--- config.mk ---
export PLATFORM = ihp-sg13g2
export DESIGN_NAME = lut_arbiter_flat
export DESIGN_NICKNAME = d
export VERILOG_FILES = /design/src/rtl/lut_arbiter_if.sv /design/src/rtl/lut_arbiter.sv /design/src/flat_wrapper.sv
export SDC_FILE = /design/constraint.sdc
export NUM_CORES = 1
export LEC_CHECK = 0
export BUFFER_PORTS_ARGS = -buffer_cell sg13g2_buf_2
export CELL_PAD_IN_SITES_DETAIL_PLACEMENT = 0
export CELL_PAD_IN_SITES_GLOBAL_PLACEMENT = 1
export CORE_ASPECT_RATIO = 1.75
export CORE_UTILIZATION = 30
export DETAILED_ROUTE_END_ITERATION = 12
export PLACE_DENSITY = 0.55
export SLEW_MARGIN = 10
export SYNTH_ARGS = -nofsm -noshare
export SYNTH_HDL_FRONTEND = slang
export SYNTH_SLANG_ARGS = --single-unit
--- constraint.sdc ---
create_clock -name Clk -period 1.4 [get_ports Clk]
set_clock_uncertainty 0.15 [all_clocks]
set_input_delay 0.28 -clock Clk [delete_from_list [all_inputs] [get_ports Clk]]
set_output_delay 0.28 -clock Clk [all_outputs]
set_load 0.01 [all_outputs]
--- src/rtl/lut_arbiter_if.sv ---
// Handshake bundle for lut_arbiter: loader port plus branch and memory lookup ports.
// slave = arbiter side, master = requester/loader side.
interface lut_arbiter_if #(
    parameter int DW = 10,
    parameter int AW = 4
);
    logic          LoadStart;
    logic          LoadValid;
    logic [DW-1:0] LoadData;
    logic          LoadReady;
    logic          LoadDone;
    logic          Busy;

    logic          BrReq;
    logic [AW-1:0] BrIdx;
    logic          BrGnt;
    logic          BrValid;
    logic [DW-1:0] BrOut;

    logic          MemReq;
    logic [AW-1:0] MemIdx;
    logic          MemGnt;
    logic          MemValid;
    logic [DW-1:0] MemOut;

    modport slave (
        input  LoadStart, LoadValid, LoadData,
        output LoadReady, LoadDone, Busy,
        input  BrReq, BrIdx,
        output BrGnt, BrValid, BrOut,
        input  MemReq, MemIdx,
        output MemGnt, MemValid, MemOut
    );

    modport master (
        output LoadStart, LoadValid, LoadData,
        input  LoadReady, LoadDone, Busy,
        output BrReq, BrIdx,
        input  BrGnt, BrValid, BrOut,
        output MemReq, MemIdx,
        input  MemGnt, MemValid, MemOut
    );
endinterface

--- src/rtl/lut_arbiter.sv ---
// Writable 16-entry PC-target / data-address table with one read port shared by
// the branch and load/store units, plus a sequential full-table loader.
// Ports: Clk, Reset (sync, active-high), bus (lut_arbiter_if.slave):
//   loader  LoadStart/LoadValid/LoadData -> LoadReady/LoadDone/Busy
//   branch  BrReq/BrIdx -> BrGnt/BrValid/BrOut
//   memory  MemReq/MemIdx -> MemGnt/MemValid/MemOut
module lut_arbiter #(
    parameter int DW           = 10,
    parameter int AW           = 4,
    parameter int STARVE_LIMIT = 2
) (
    input  logic            Clk,
    input  logic            Reset,
    lut_arbiter_if.slave    bus
);
    localparam int DEPTH = 1 << AW;
    localparam int SW    = $clog2(STARVE_LIMIT + 1);

    localparam logic [0:0] S_RUN  = 1'b0;
    localparam logic [0:0] S_LOAD = 1'b1;

    localparam logic [DW-1:0] ENTRY5 = DW'(10'b1001101000);
    localparam logic [SW-1:0] SLIM   = SW'(STARVE_LIMIT);

    logic [0:0]    r_state;
    logic [AW-1:0] r_ptr;
    logic [SW-1:0] r_starve;
    logic [DW-1:0] r_table [DEPTH];
    logic [DW-1:0] r_br_out;
    logic [DW-1:0] r_mem_out;
    logic          r_br_valid;
    logic          r_mem_valid;
    logic          r_load_done;

    logic w_run;
    logic w_mem_pri;
    logic w_br_gnt;
    logic w_mem_gnt;
    logic w_wr;
    logic w_ptr_last;

    assign w_run      = (r_state == S_RUN);
    assign w_mem_pri  = (r_starve == SLIM);
    assign w_wr       = !w_run && bus.LoadValid;
    assign w_ptr_last = (r_ptr == {AW{1'b1}});

    // Branch wins ties until memory has lost STARVE_LIMIT times in a row.
    assign w_br_gnt  = w_run && bus.BrReq
                    && !(bus.MemReq && w_mem_pri);
    assign w_mem_gnt = w_run && bus.MemReq
                    && (!bus.BrReq || w_mem_pri);

    assign bus.BrGnt     = w_br_gnt;
    assign bus.MemGnt    = w_mem_gnt;
    assign bus.Busy      = !w_run;
    assign bus.LoadReady = !w_run;
    assign bus.LoadDone  = r_load_done;
    assign bus.BrValid   = r_br_valid;
    assign bus.BrOut     = r_br_out;
    assign bus.MemValid  = r_mem_valid;
    assign bus.MemOut    = r_mem_out;

    always_ff @(posedge Clk) begin
        if (Reset) begin
            r_state     <= S_RUN;
            r_ptr       <= '0;
            r_load_done <= 1'b0;
        end else begin
            r_load_done <= 1'b0;
            unique case (r_state)
                S_RUN: begin
                    if (bus.LoadStart) begin
                        r_state <= S_LOAD;
                        r_ptr   <= '0;
                    end
                end
                S_LOAD: begin
                    if (bus.LoadValid) begin
                        // ptr naturally wraps 15 -> 0 on the final write
                        r_ptr <= r_ptr + 1'b1;
                        if (w_ptr_last) begin
                            r_state     <= S_RUN;
                            r_load_done <= 1'b1;
                        end
                    end
                end
                default: r_state <= S_RUN;
            endcase
        end
    end

    // Reset restores boot contents, discarding any partial load.
    always_ff @(posedge Clk) begin
        if (Reset) begin
            for (int i = 0; i < DEPTH; i++) begin
                r_table[i] <= (i == 5) ? ENTRY5 : '0;
            end
        end else if (w_wr) begin
            r_table[r_ptr] <= bus.LoadData;
        end
    end

    always_ff @(posedge Clk) begin
        if (Reset) begin
            r_starve <= '0;
        end else if (w_mem_gnt || !bus.MemReq) begin
            r_starve <= '0;
        end else if (w_br_gnt && !w_mem_pri) begin
            r_starve <= r_starve + 1'b1;
        end
    end

    always_ff @(posedge Clk) begin
        if (Reset) begin
            r_br_out    <= '0;
            r_mem_out   <= '0;
            r_br_valid  <= 1'b0;
            r_mem_valid <= 1'b0;
        end else begin
            r_br_valid  <= w_br_gnt;
            r_mem_valid <= w_mem_gnt;
            if (w_br_gnt) begin
                r_br_out <= r_table[bus.BrIdx];
            end
            if (w_mem_gnt) begin
                r_mem_out <= r_table[bus.MemIdx];
            end
        end
    end
endmodule
--- src/flat_wrapper.sv ---
// flat-port wrapper written by rule: the top's interface ports become plain ports
module lut_arbiter_flat 
#(
    parameter int DW           = 10,
    parameter int AW           = 4,
    parameter int STARVE_LIMIT = 2
)
  (Clk, Reset, bus_LoadStart, bus_LoadValid, bus_LoadData, bus_LoadReady, bus_LoadDone, bus_Busy, bus_BrReq, bus_BrIdx, bus_BrGnt, bus_BrValid, bus_BrOut, bus_MemReq, bus_MemIdx, bus_MemGnt, bus_MemValid, bus_MemOut);
  lut_arbiter_if #(.DW(DW), .AW(AW)) bus_i ();
  input  logic Clk;
  input  logic Reset;
  input wire logic [$bits(bus_i.LoadStart)-1:0] bus_LoadStart;
  input wire logic [$bits(bus_i.LoadValid)-1:0] bus_LoadValid;
  input wire logic [$bits(bus_i.LoadData)-1:0] bus_LoadData;
  output wire logic [$bits(bus_i.LoadReady)-1:0] bus_LoadReady;
  output wire logic [$bits(bus_i.LoadDone)-1:0] bus_LoadDone;
  output wire logic [$bits(bus_i.Busy)-1:0] bus_Busy;
  input wire logic [$bits(bus_i.BrReq)-1:0] bus_BrReq;
  input wire logic [$bits(bus_i.BrIdx)-1:0] bus_BrIdx;
  output wire logic [$bits(bus_i.BrGnt)-1:0] bus_BrGnt;
  output wire logic [$bits(bus_i.BrValid)-1:0] bus_BrValid;
  output wire logic [$bits(bus_i.BrOut)-1:0] bus_BrOut;
  input wire logic [$bits(bus_i.MemReq)-1:0] bus_MemReq;
  input wire logic [$bits(bus_i.MemIdx)-1:0] bus_MemIdx;
  output wire logic [$bits(bus_i.MemGnt)-1:0] bus_MemGnt;
  output wire logic [$bits(bus_i.MemValid)-1:0] bus_MemValid;
  output wire logic [$bits(bus_i.MemOut)-1:0] bus_MemOut;
  assign bus_i.LoadStart = bus_LoadStart;
  assign bus_i.LoadValid = bus_LoadValid;
  assign bus_i.LoadData = bus_LoadData;
  assign bus_LoadReady = bus_i.LoadReady;
  assign bus_LoadDone = bus_i.LoadDone;
  assign bus_Busy = bus_i.Busy;
  assign bus_i.BrReq = bus_BrReq;
  assign bus_i.BrIdx = bus_BrIdx;
  assign bus_BrGnt = bus_i.BrGnt;
  assign bus_BrValid = bus_i.BrValid;
  assign bus_BrOut = bus_i.BrOut;
  assign bus_i.MemReq = bus_MemReq;
  assign bus_i.MemIdx = bus_MemIdx;
  assign bus_MemGnt = bus_i.MemGnt;
  assign bus_MemValid = bus_i.MemValid;
  assign bus_MemOut = bus_i.MemOut;
  lut_arbiter #(.DW(DW), .AW(AW), .STARVE_LIMIT(STARVE_LIMIT)) u_core (.Clk(Clk), .Reset(Reset), .bus(bus_i));
endmodule
Word-level counts from Yosys, hierarchy flattened
Memories as Yosys holds them, arrays and structs flattened. A register that Yosys moved wholly into a read port is not among the register bits. Index checks and enable logic that the tools add are counted.

$add $sub $neg: 2. Bitwise operators: 2. Multiplexer cells: 16. Equality and inequality tests: 4. Reduce and logical (&&, ||, !) cells: 17.

Operators by type and width (number): two-way mux 4 bit (3); two-way mux 1 bit (10); two-way mux 10 bit (1); OR reduction 10 bit (1); one-hot mux 4 bit (2 select lines) (1); logical AND 1 bit (7); adder 4 x 1 -> 4 bit (second input constant) (1); == test 4 bit (second input constant) (1); zero test 1 bit (4); inequality test 2 bit (second input constant) (2); OR reduction 3 bit (1); adder 2 x 1 -> 2 bit (second input constant) (1); == test 2 bit (second input constant) (1); logical OR 1 bit (2); inverter 1 bit (2); one-hot mux 1 bit (2 select lines) (1); AND reduction 2 bit (1); OR reduction 2 bit (1).

Register bits: 10. Input bits: 24. Word-level logic and storage cells: 48. Output and inout port bits: 27. Bits in writable memories: 160. Memories kept: 1.

Memory list: u_core.r_table (depth 16, bits a word 10, read ports 2, clocked after memory_dff 2, wr ports 16, RTL line lut_arbiter.sv:28) `logic [DW-1:0] r_table [DEPTH];`.

Longest topological paths before layout
Gate-level depths: netlist of the first run.

Depth in word-level cells: 6. Mapped depth: 7. Gate-level depth less buffers: 4.

Worst setup path before layout of the first run
Ideal clock, no wire load.

Path kind: in2reg. Start point: in bus_MemIdx[0]. End point: reg u_core.r_mem_out[5] (netlist: u_core.bus.MemOut[5]) (read register of u_core.r_table). Data required time: 1.131 ns. Cell stages on the path: 6. Buffers on the path: 2. Slack: -0.014 ns. Arrival time: 1.145 ns. Setup time: 0.119 ns. Cell sequence: buf_1 > buf_2 > mux4_1 > mux2_1 > mux2_1 > a21o_1.

RTL lines: from (decl) (RTL line flat_wrapper.sv:24) `input wire logic [$bits(bus_i.MemIdx)-1:0] bus_MemIdx;`; to (decl) (RTL line lut_arbiter.sv:30) `logic [DW-1:0] r_mem_out;`.

Final worst setup path of the first run
Start point: reg u_core.r_state. End point: reg u_core.r_br_out[7] (netlist: u_core.bus.BrOut[7]) (read register of u_core.r_table).

Word-level cells in the longest chain between the ends: 3.

RTL lines: from (decl) (RTL line lut_arbiter.sv:25) `logic [0:0] r_state;`; from (signal assigned) (RTL line lut_arbiter.sv:65) `r_state <= S_RUN;`; from (signal assigned) (RTL line lut_arbiter.sv:73) `r_state <= S_LOAD;`; from (signal assigned) (RTL line lut_arbiter.sv:82) `r_state <= S_RUN;`; inverter 1 bit (no source line); logical AND 1 bit (RTL line lut_arbiter.sv:48) `assign w_br_gnt = w_run && bus.BrReq`; logical AND 1 bit (RTL line lut_arbiter.sv:49) `&& !(bus.MemReq && w_mem_pri);`; to (decl) (RTL line lut_arbiter.sv:29) `logic [DW-1:0] r_br_out;`.

No other way between the ends. A chain may end at the register's enable or synchronous reset.

==> flow_summary.json, run 1 <==
{
  "grt-busiest-layer": "Metal2",
  "violations": "fanout limit, setup timing",
  "path_buf_inv": 4,
  "fin_ws_ps": -1.89,
  "synth_top_area_share_pct": 47.1,
  "grt.overflow.total": 0,
  "die_w_um": 229,
  "core_um2": 65100,
  "cp-start-kind": "flip-flop",
  "antenna_found_initial": 0,
  "num-fill-cells": 3978,
  "hold_path.class": "in -> reg",
  "cts_num_sinks": 190,
  "slew_headroom_pct": 90.4,
  "die_h_um": 375,
  "seq_area_frac_synth_pct": 47.1,
  "combPwrFrac_pct": 5.6,
  "hold_viol_final": 0,
  "dp_cells": 1290,
  "yosysMostFrequentCell": "dfrbpq_1",
  "grt_pass1_wl_um": 69100,
  "grtUsageTotal_pct": 7.45,
  "syn-cell-area_um2": 19800,
  "final.setup.tns_ps": -1.89,
  "synthToLayoutAreaGrowth_pct": 29.5,
  "num_vias": 8090,
  "setup_viol": 1,
  "critPathMaxFanout": 7,
  "period_needed_ps": 1400,
  "cap_violations": 0,
  "power_switching_mw": 2.48,
  "n_tap_cell": 0,
  "htreeDepth": 5,
  "critPathTopFamily": "buffers and inverters",
  "grt_max_degree": 17,
  "dieArea_um2": 85800,
  "wl_um": 48300,
  "synth_area_per_cell_um2": 20.3,
  "hpwl_um": 37200,
  "crit_type": "reg -> reg",
  "port_buffers": 50,
  "critPathArrivalTime_ps": 1420,
  "gr-usage-metal3_pct": 11.9,
  "worst_path_max_delay_cell": "and4_1",
  "ir_drop_mv": 17.9,
  "via_per_inst": 5.97,
  "drtAntennaViolNets": 0,
  "grt_use_metal2_pct": 18.3,
  "antenna_cells": 0,
  "yosys-top-cells-area": "dfrbpq_1, mux4_1, mux2_1, nor2b_1, nand2_1",
  "final_cells": 1354,
  "cp.required_ps": 1420,
  "num_rows": 89,
  "power_density_nw_per_um2": 601,
  "wirelength_metal2_um": 26900,
  "clock.fmax_mhz": 713,
  "post_drt_wl_per_cell_um": 35.6,
  "cts_made_buffers": 49,
  "yosysWarnings": 1,
  "dr_wl_metal3_um": 21000,
  "fin_nets": 1378,
  "regArea_um2": 9310,
  "slowest_delay_ps": 240,
  "slew_viol_final": 0,
  "synth_seq_cells": 190,
  "multi_input_area_um2": 9330,
  "drt_iter0_drc": 356,
  "worstMarginPinSlew_ps": 241,
  "worst_setup_path_end_kind": "flip-flop",
  "status": "finished, violations left",
  "crit_chain": "buf_8, nor2b_2, buf_8, buf_1, and4_1, buf_8, a22oi_1, nand3_1",
  "p_int_mw": 12.9,
  "drt-pass1-iter-count": 6,
  "drv_fanout": 1,
  "metal4WireLength_um": 329,
  "synthCells": 976,
  "seq_power_share_pct": 48.1,
  "leakagePower_nw": 2640,
  "clk_path_buf_depth": 3,
  "first_global_vias": 8561,
  "crit_top_cell": "buf_8",
  "synth-main-ff-cell": "dfrbpq_1",
  "synth_commonest_cells": "dfrbpq_1, mux2_1, nand2_1, nor2b_1, mux4_1",
  "grtUsagemetal4_pct": 0.0590,
  "fin_crit_sh_pct": 100,
  "yosysUniqueCellTypes": 26,
  "start_util_pct": 30.4,
  "clkTransAtPathRegs_ps": 20,
  "io_pins": 51,
  "worst_skew_pair.late_latency_ps": 300,
  "p_sw_share_pct": 16.1,
  "cts_tree": "built",
  "drc": 0,
  "p_clk_share_pct": 46.3,
  "clock-root-buffer": "buf_16",
  "drive_gt1_share_pct": 16.9,
  "place_congestion": 0.472,
  "rsz0062_at_grt": "true",
  "yosysTopAreaCell": "dfrbpq_1"
}
-- power by group through the flow --
stage	clock network, mW	logic [mW]	registers (mW)
after floorplan	0	0.545	7.44
after global placement	0	0.832	7.45
after detailed placement	0	0.831	7.45
after CTS	7.20	0.855	7.39
after global routing	7.43	0.929	7.40
final	7.12	0.862	7.40
-- metal layers --
metal / vias up / share of wire, %
Metal5: - / 0
Metal4: 0 / 0.68
Metal3: 64 / 44
Metal2: 3766 / 56
Metal1: 4260 / -
-- metrics by stage --
step                hold slack (ps)  util (%)  power, mW  worst slack [ps]  area (µm²)
floorplan                       131         -       7.99              11.1       21200
global placement                144      35.3       8.28              -241       23000
detailed placement              149      35.3       8.28              -239       23000
CTS                            2.49      39.0       15.4             -59.3       25400
global route                   4.16      39.4       15.8              -104       25600
finish                         35.9      39.4       15.4             -1.89       25600
-- timing repair --
action | 4_1_cts | 5_1_grt
setup endpoints to repair | 45 | 158
endpoints found under the hold margin | 3 | 0
hold buffers | 2 | 0
resized for setup | 15 | 31
setup buffers | 5 | 6
pin swaps | 1 | 11
cloned | 0 | 0
-- worst min-delay path, delay by kind of cell --
family	cells	cell delay [ps]
and+or+nand+nor	1	40
AOI/OAI and AO/OA	1	40
buffers and inverters	1	80
-- cell usage in the layout, fill, tap and decap left out, types with 2 or more instances in the layout --
cell type	n
and3_1	9
a21oi_1	18
dlygate4sd3_1	2
buf_2	83
nand4_1	19
buf_1	93
a21o_1	7
nand2_1	113
buf_4	12
mux4_1	75
nor2b_1	106
o21ai_1	72
and2_2	2
buf_16	54
nor2_2	8
mux2_1	139
nand2_2	2
buf_8	56
nand3b_1	2
nor4_2	5
and4_1	13
nor3_1	5
nand3_1	13
a22oi_1	13
nor2_1	8
dfrbpq_2	2
and2_1	2
nand2b_1	4
inv_1	33
tiehi	190
dfrbpq_1	188
-- logic make-up (layout without fill, tap and decap cells) --
| group | count (synthesis) | after routing | share of synthesized area, % |
|---|---|---|---|
| flops | 190 | 190 | 47.1 |
| other cells | 1 | 190 | 0.0367 |
| buf+inv | 145 | 334 | 6.31 |
| mux | 214 | 214 | 27.2 |
| compound gates | 111 | 111 | 5.34 |
| simple gates | 315 | 315 | 14.1 |
-- sequential cells by signal (all words and copies together), names as in the netlist --
signal,count
u_core.r_starve,2
u_core.r_state,1
u_core.bus.LoadDone,1
u_core.r_ptr,4
u_core.bus.BrOut,10
u_core.r_table,160
u_core.bus.MemOut,10
u_core.bus.MemValid,1
u_core.bus.BrValid,1
-- final timing paths --
kind                                to  cells past startpoint                 start  slack [ps]
hold reg to reg   u_core.r_table[2][7]                      2  u_core.r_table[2][7]         150
hold / removal    u_core.r_table[5][7]                      3       bus_LoadData[7]          40
setup / recovery   u_core.bus.BrOut[7]                      8        u_core.r_state          -2
setup reg to reg   u_core.bus.BrOut[7]                      8        u_core.r_state          -2
-- area by class of cell --
cell class              instances  area share [%]
clock inverters                 2          0.0425
inverters                      32           0.687
tie cells                     190            5.38
clock buffers                  49            8.68
multi-input cells             640            36.4
repair buffers                251            12.4
flip-flops and latches        190            36.4
Note: power is estimated with default switching activity, not from simulation.
==> inputs of run 2 (changes only) <==
CORE_UTILIZATION = 47   (was 30)
PLACE_DENSITY = 0.8   (was 0.55)
==> run 2 against run 1 <==
The flow still finishes with violations (fanout limit, setup timing). Combinational power hardly changed. Clock power is 28% lower. Total power is 13% lower. Clock-buffer cell count stayed put. Via count is 2.0% higher. Sequential cell count stayed put. Worst hold slack worse by 3.7 ps. Cell count is 0.89% higher. Register-to-register slack better by 50 ps. Sequential share of layout area is 0.87 points higher. Core utilization is 21 points higher.
==> flow_summary.json, run 2 (same netlist as run 1, synthesis figures left out) <==
{
  "dr_wl_metal3_um": 17300,
  "hpwl_um": 32700,
  "holdPathStages": 4,
  "worstMarginPinSlew_ps": 234,
  "power_density_nw_per_um2": 534,
  "clock-root-buffer": "buf_8",
  "clkTransAtPathRegs_ps": 30,
  "ir_drop_mv": 5.50,
  "worst_path_max_delay_cell": "dfrbpq_2",
  "layout.cells.most_common": "tiehi",
  "wirelength_metal2_um": 23800,
  "critPathArrivalTime_ps": 990,
  "rr_worst_depth": 8,
  "placed_cell_area_um2": 22900,
  "drtAntennaViolNets": 0,
  "grtUsageTotal_pct": 9.82,
  "drc": 0,
  "port_buffers": 50,
  "crit_chain": "buf_8, nand2b_1, a21o_2, inv_2, buf_2",
  "final.setup.tns_ps": -16.6,
  "cp.required_ps": 970,
  "rsz0062_at_grt": "true",
  "crit_type": "reg -> out",
  "cp-start-kind": "flip-flop",
  "worst_setup_path_end_kind": "output port",
  "antenna_found_initial": 0,
  "critPathMaxFanout": 4,
  "core_um2": 41500,
  "largest_reg_flops": 160,
  "crit_start": "u_core.r_state",
  "grt_max_degree": 17,
  "regMostFlops": "u_core.r_table",
  "r2r_end": "u_core.bus.BrOut[0]",
  "num_vias": 8249,
  "cap_violations": 0,
  "post-route-cell-area_um2": 25000,
  "clock.fmax_mhz": 706,
  "fin_ws_ps": -16.6,
  "grt_pass1_wl_um": 63000,
  "metal4WireLength_um": 1340,
  "drv_fanout": 1,
  "slowest_delay_ps": 200,
  "setup_viol": 1,
  "period_needed_ps": 1420,
  "hold_start": "bus_LoadValid",
  "die_w_um": 190,
  "fin_nets": 1390,
  "drt_iter0_drc": 451,
  "num_rows": 71,
  "clk_path_buf_depth": 3,
  "slew_viol_final": 0,
  "post_drt_wl_per_cell_um": 31.1,
  "wl_um": 42400,
  "r2r_slack_ps": 50,
  "status": "finished, violations left",
  "dieArea_um2": 58200,
  "violations": "fanout limit, setup timing",
  "die_h_um": 306,
  "via_per_inst": 6.04,
  "htreeDepth": 5,
  "slew_headroom_pct": 90.7,
  "drt-pass1-iter-count": 4,
  "mostFrequentLayoutCells": "tiehi, dfrbpq_1, mux2_1, nand2_1, nor2b_1",
  "place_congestion": 0.470,
  "antenna_cells": 0,
  "start_util_pct": 47.7,
  "io_pins": 51,
  "hold_path.class": "in -> reg",
  "n_tap_cell": 0,
  "cts_num_sinks": 190,
  "drive_gt1_share_pct": 16.7,
  "synthToLayoutAreaGrowth_pct": 26.5,
  "first_global_vias": 8411,
  "cts_made_buffers": 49,
  "worst_skew_pair.late_latency_ps": 380,
  "leakagePower_nw": 1200,
  "r2r_start": "u_core.r_state",
  "grt.overflow.total": 0,
  "route.top_layer_used": "Metal4",
  "fin_crit_sh_pct": 101,
  "hold_viol_final": 0,
  "holdPathEnd": "u_core.r_ptr[1]",
  "cts_tree": "built"
}
run 2: cell types whose count changed in the layout (fill, tap and decap cells not counted), moves of 4 or more:
cell	before	now
buf_1	93	98
buf_16	54	20
buf_4	12	19
buf_8	56	87
buf_2	83	78
nor2_1	8	12
nor2_2	8	4
dlygate4sd3_1	2	10
run 2: worst max path at each step:
stage and to:
2_1_floorplan u_core.bus.MemOut[0], 3_3_place_gp u_core.r_table[5][9], 3_5_place_dp u_core.bus.MemOut[1], 4_1_cts bus_MemGnt
5_1_grt bus_MemGnt, 6_report bus_MemGnt
run 2: final cells by class:
| cell class | instances | area, µm² |
|---|---|---|
| Timing Repair Buffer | 263 | 3310 |
| Inverter | 32 | 180 |
| Fill cell | 2108 | 16500 |
| Sequential cell | 190 | 9310 |
| Tie cell | 190 | 1380 |
| Clock inverter | 2 | 10.9 |
| Multi-Input combinational cell | 640 | 9320 |
| Clock buffer | 49 | 1500 |
run 2: metal layers:
| metal | vias to the layer above | track usage, % |
|---|---|---|
| Metal5 | - | 0 |
| Metal4 | 0 | 0.145 |
| Metal3 | 187 | 14.2 |
| Metal2 | 3780 | 26.3 |
| Metal1 | 4282 | - |
run 2: timing repair:
item                       CTS  global route
setup buffers                4             8
hold endpoints to repair    24             0
resized for setup           10            44
setup endpoints to repair   24           101
pin swaps                    1             6
hold buffers                10             0
run 2: critical path: cells and delay by family (launching register included):
family | cells | cell delay [ps]
AND/OR/NAND/NOR | 1 | 80
buffers and inverters | 3 | 180
AO/OA/AOI/OAI | 1 | 150
flip-flops | 1 | 200
run 2: report_power, final:
part | switching, mW | internal [mW]
Sequential | 0.0148 | 7.37
Combinational | 0.403 | 0.462
Clock | 1.70 | 3.40
run 2: metrics by stage:
stage | power [mW] | util [%] | hold slack, ps | cells | setup slack, ps
finish | 13.3 | 60.3 | 32.2 | 1366 | -16.6
CTS | 13.4 | 59.5 | 2.04 | 1358 | -54.3
floorplan | 7.99 | - | 131 | 1165 | 11.1
global route | 13.7 | 60.3 | 9.24 | 1366 | -100
global placement | 8.26 | 55.3 | 144 | 1293 | -190
detailed placement | 8.26 | 55.3 | 151 | 1294 | -259
==> inputs of run 3 (changes only) <==
CORE_MARGIN = 18   (was default)
SKIP_LAST_GASP = 1   (was default)
==> run 3 against run 2 <==
The flow still finishes with violations (fanout limit, setup timing). Clock power hardly changed. Via count is 2.7% higher. Critical path type is now reg -> reg. Clock-buffer cell count stayed put. Largest power group unchanged. Critical endpoint is now u_core.r_table[6][7]. Sequential cell count stayed put. Core utilization is 0.31 points higher.
==> flow_summary.json, run 3 (same netlist as run 1, synthesis figures left out) <==
{
  "status": "finished, violations left",
  "violations": "fanout limit, setup timing",
  "synthToLayoutAreaGrowth_pct": 27.1,
  "clock-root-buffer": "buf_8",
  "num-fill-cells": 2047,
  "post_drt_wl_per_cell_um": 31.6,
  "fin_nets": 1404,
  "cts_num_sinks": 190,
  "antenna_found_initial": 0,
  "io_pins": 51,
  "holdPathStages": 4,
  "setup_viol": 137,
  "worst_hold_slack_ps": 84.0,
  "drt_iter0_drc": 494,
  "rr_worst_depth": 10,
  "cap_violations": 0,
  "antenna_cells": 0,
  "worst_setup_path_end_kind": "flip-flop",
  "ir_drop_mv": 7.98,
  "clkTransAtPathRegs_ps": 30,
  "wl_um": 43700,
  "grt_max_degree": 17,
  "total_power_mw": 13.4,
  "drv_fanout": 1,
  "num_rows": 71,
  "final.setup.tns_ps": -7810,
  "dr_wl_metal3_um": 17300,
  "crit_type": "reg -> reg",
  "clock.fmax_mhz": 644,
  "cts_tree": "built",
  "drtAntennaViolNets": 0,
  "rsz0062_at_grt": "true",
  "layout.cells.most_common": "tiehi",
  "start_util_pct": 47.7,
  "slew_viol_final": 0,
  "wirelength_metal2_um": 24800,
  "clk_path_buf_depth": 3,
  "grtUsageTotal_pct": 10.1,
  "period_needed_ps": 1550,
  "grt_pass1_wl_um": 65300,
  "grtUsagemetal4_pct": 0.460,
  "n_tap_cell": 0,
  "regArea_um2": 9310,
  "via_per_inst": 6.14,
  "post-route-cell-area_um2": 25100,
  "place_congestion": 0.463,
  "die_h_um": 307,
  "grt.overflow.total": 0,
  "drc": 0,
  "fin_ws_ps": -154,
  "grt_use_metal2_pct": 27.3,
  "num_vias": 8472,
  "slew_headroom_pct": 90.7,
  "grt-busiest-layer": "Metal2",
  "mostFrequentLayoutCells": "tiehi, dfrbpq_1, mux2_1, nand2_1, nor2b_1",
  "regMostFlops": "u_core.r_table",
  "hold_path.class": "in -> reg",
  "cts_made_buffers": 49,
  "drive_gt1_share_pct": 17.2,
  "fin_crit_sh_pct": 111,
  "metal4WireLength_um": 1540,
  "critPathMaxFanout": 7,
  "worstMarginPinSlew_ps": 234,
  "port_buffers": 50,
  "placed_cell_area_um2": 22800,
  "critPathArrivalTime_ps": 1660,
  "largest_reg_flops": 160,
  "drt-pass1-iter-count": 5,
  "multi_input_area_um2": 9330,
  "cp-start-kind": "flip-flop",
  "hold_viol_final": 0,
  "first_global_vias": 8630,
  "gr-usage-metal3_pct": 14.1,
  "worst_skew_pair.late_latency_ps": 380,
  "power_density_nw_per_um2": 532,
  "dp_worst_setup_slack_ps": -151,
  "die_w_um": 191,
  "hpwl_um": 33600,
  "htreeDepth": 5,
  "cp.required_ps": 1510,
  "dieArea_um2": 58700,
  "core_um2": 41500,
  "leakagePower_nw": 1200
}
run 3: stage by stage:
step	cells	util, %
floorplan	1165	-
global placement	1292	55.0
detailed placement	1292	55.0
CTS	1366	59.5
global route	1380	60.6
finish	1380	60.6
run 3: area by class of cell:
| cell class | count | share of cell area (%) |
|---|---|---|
| inverters | 32 | 0.700 |
| repair buffers | 277 | 13.7 |
| clock buffers | 49 | 5.98 |
| tie cells | 190 | 5.48 |
| flip-flops and latches | 190 | 37.0 |
| clock inverters | 2 | 0.0433 |
| multi-input cells | 640 | 37.1 |
run 3: where the power goes:
| part | internal (mW) | switching, mW |
|---|---|---|
| clock network | 3.40 | 1.73 |
| logic | 0.452 | 0.405 |
| registers | 7.37 | 0.0138 |
run 3: final timing paths:
path	start	to	slack (ps)
max	u_core.r_state	u_core.r_table[6][7]	-150
min	bus_LoadData[0]	u_core.r_table[0][0]	80
max reg2reg	u_core.r_state	u_core.r_table[6][7]	-150
min reg2reg	u_core.r_table[3][7]	u_core.r_table[3][7]	160
run 3: what timing repair did:
action                                  in CTS  in global routing
endpoints found under the hold margin       26                  0
gates resized for setup                     18                 54
pin swaps                                    2                 21
endpoints found under the setup margin      14                176
hold buffers                                10                  0
setup buffers                               14                 17
run 3: worst max-delay path: stages, from the launching register on:
cell	delay, ps
dfrbpq_2	200
buf_1	100
buf_8	80
and2_2	130
buf_1	80
buf_1	60
nand4_1	90
buf_2	130
nor2_2	120
buf_8	140
mux2_1	160
run 3: layer usage:
layer	part of all wire, %	vias to the layer above
Metal1	-	4312
Metal2	57	3955
Metal3	40	202
Metal4	3.5	3
Metal5	0.025	-
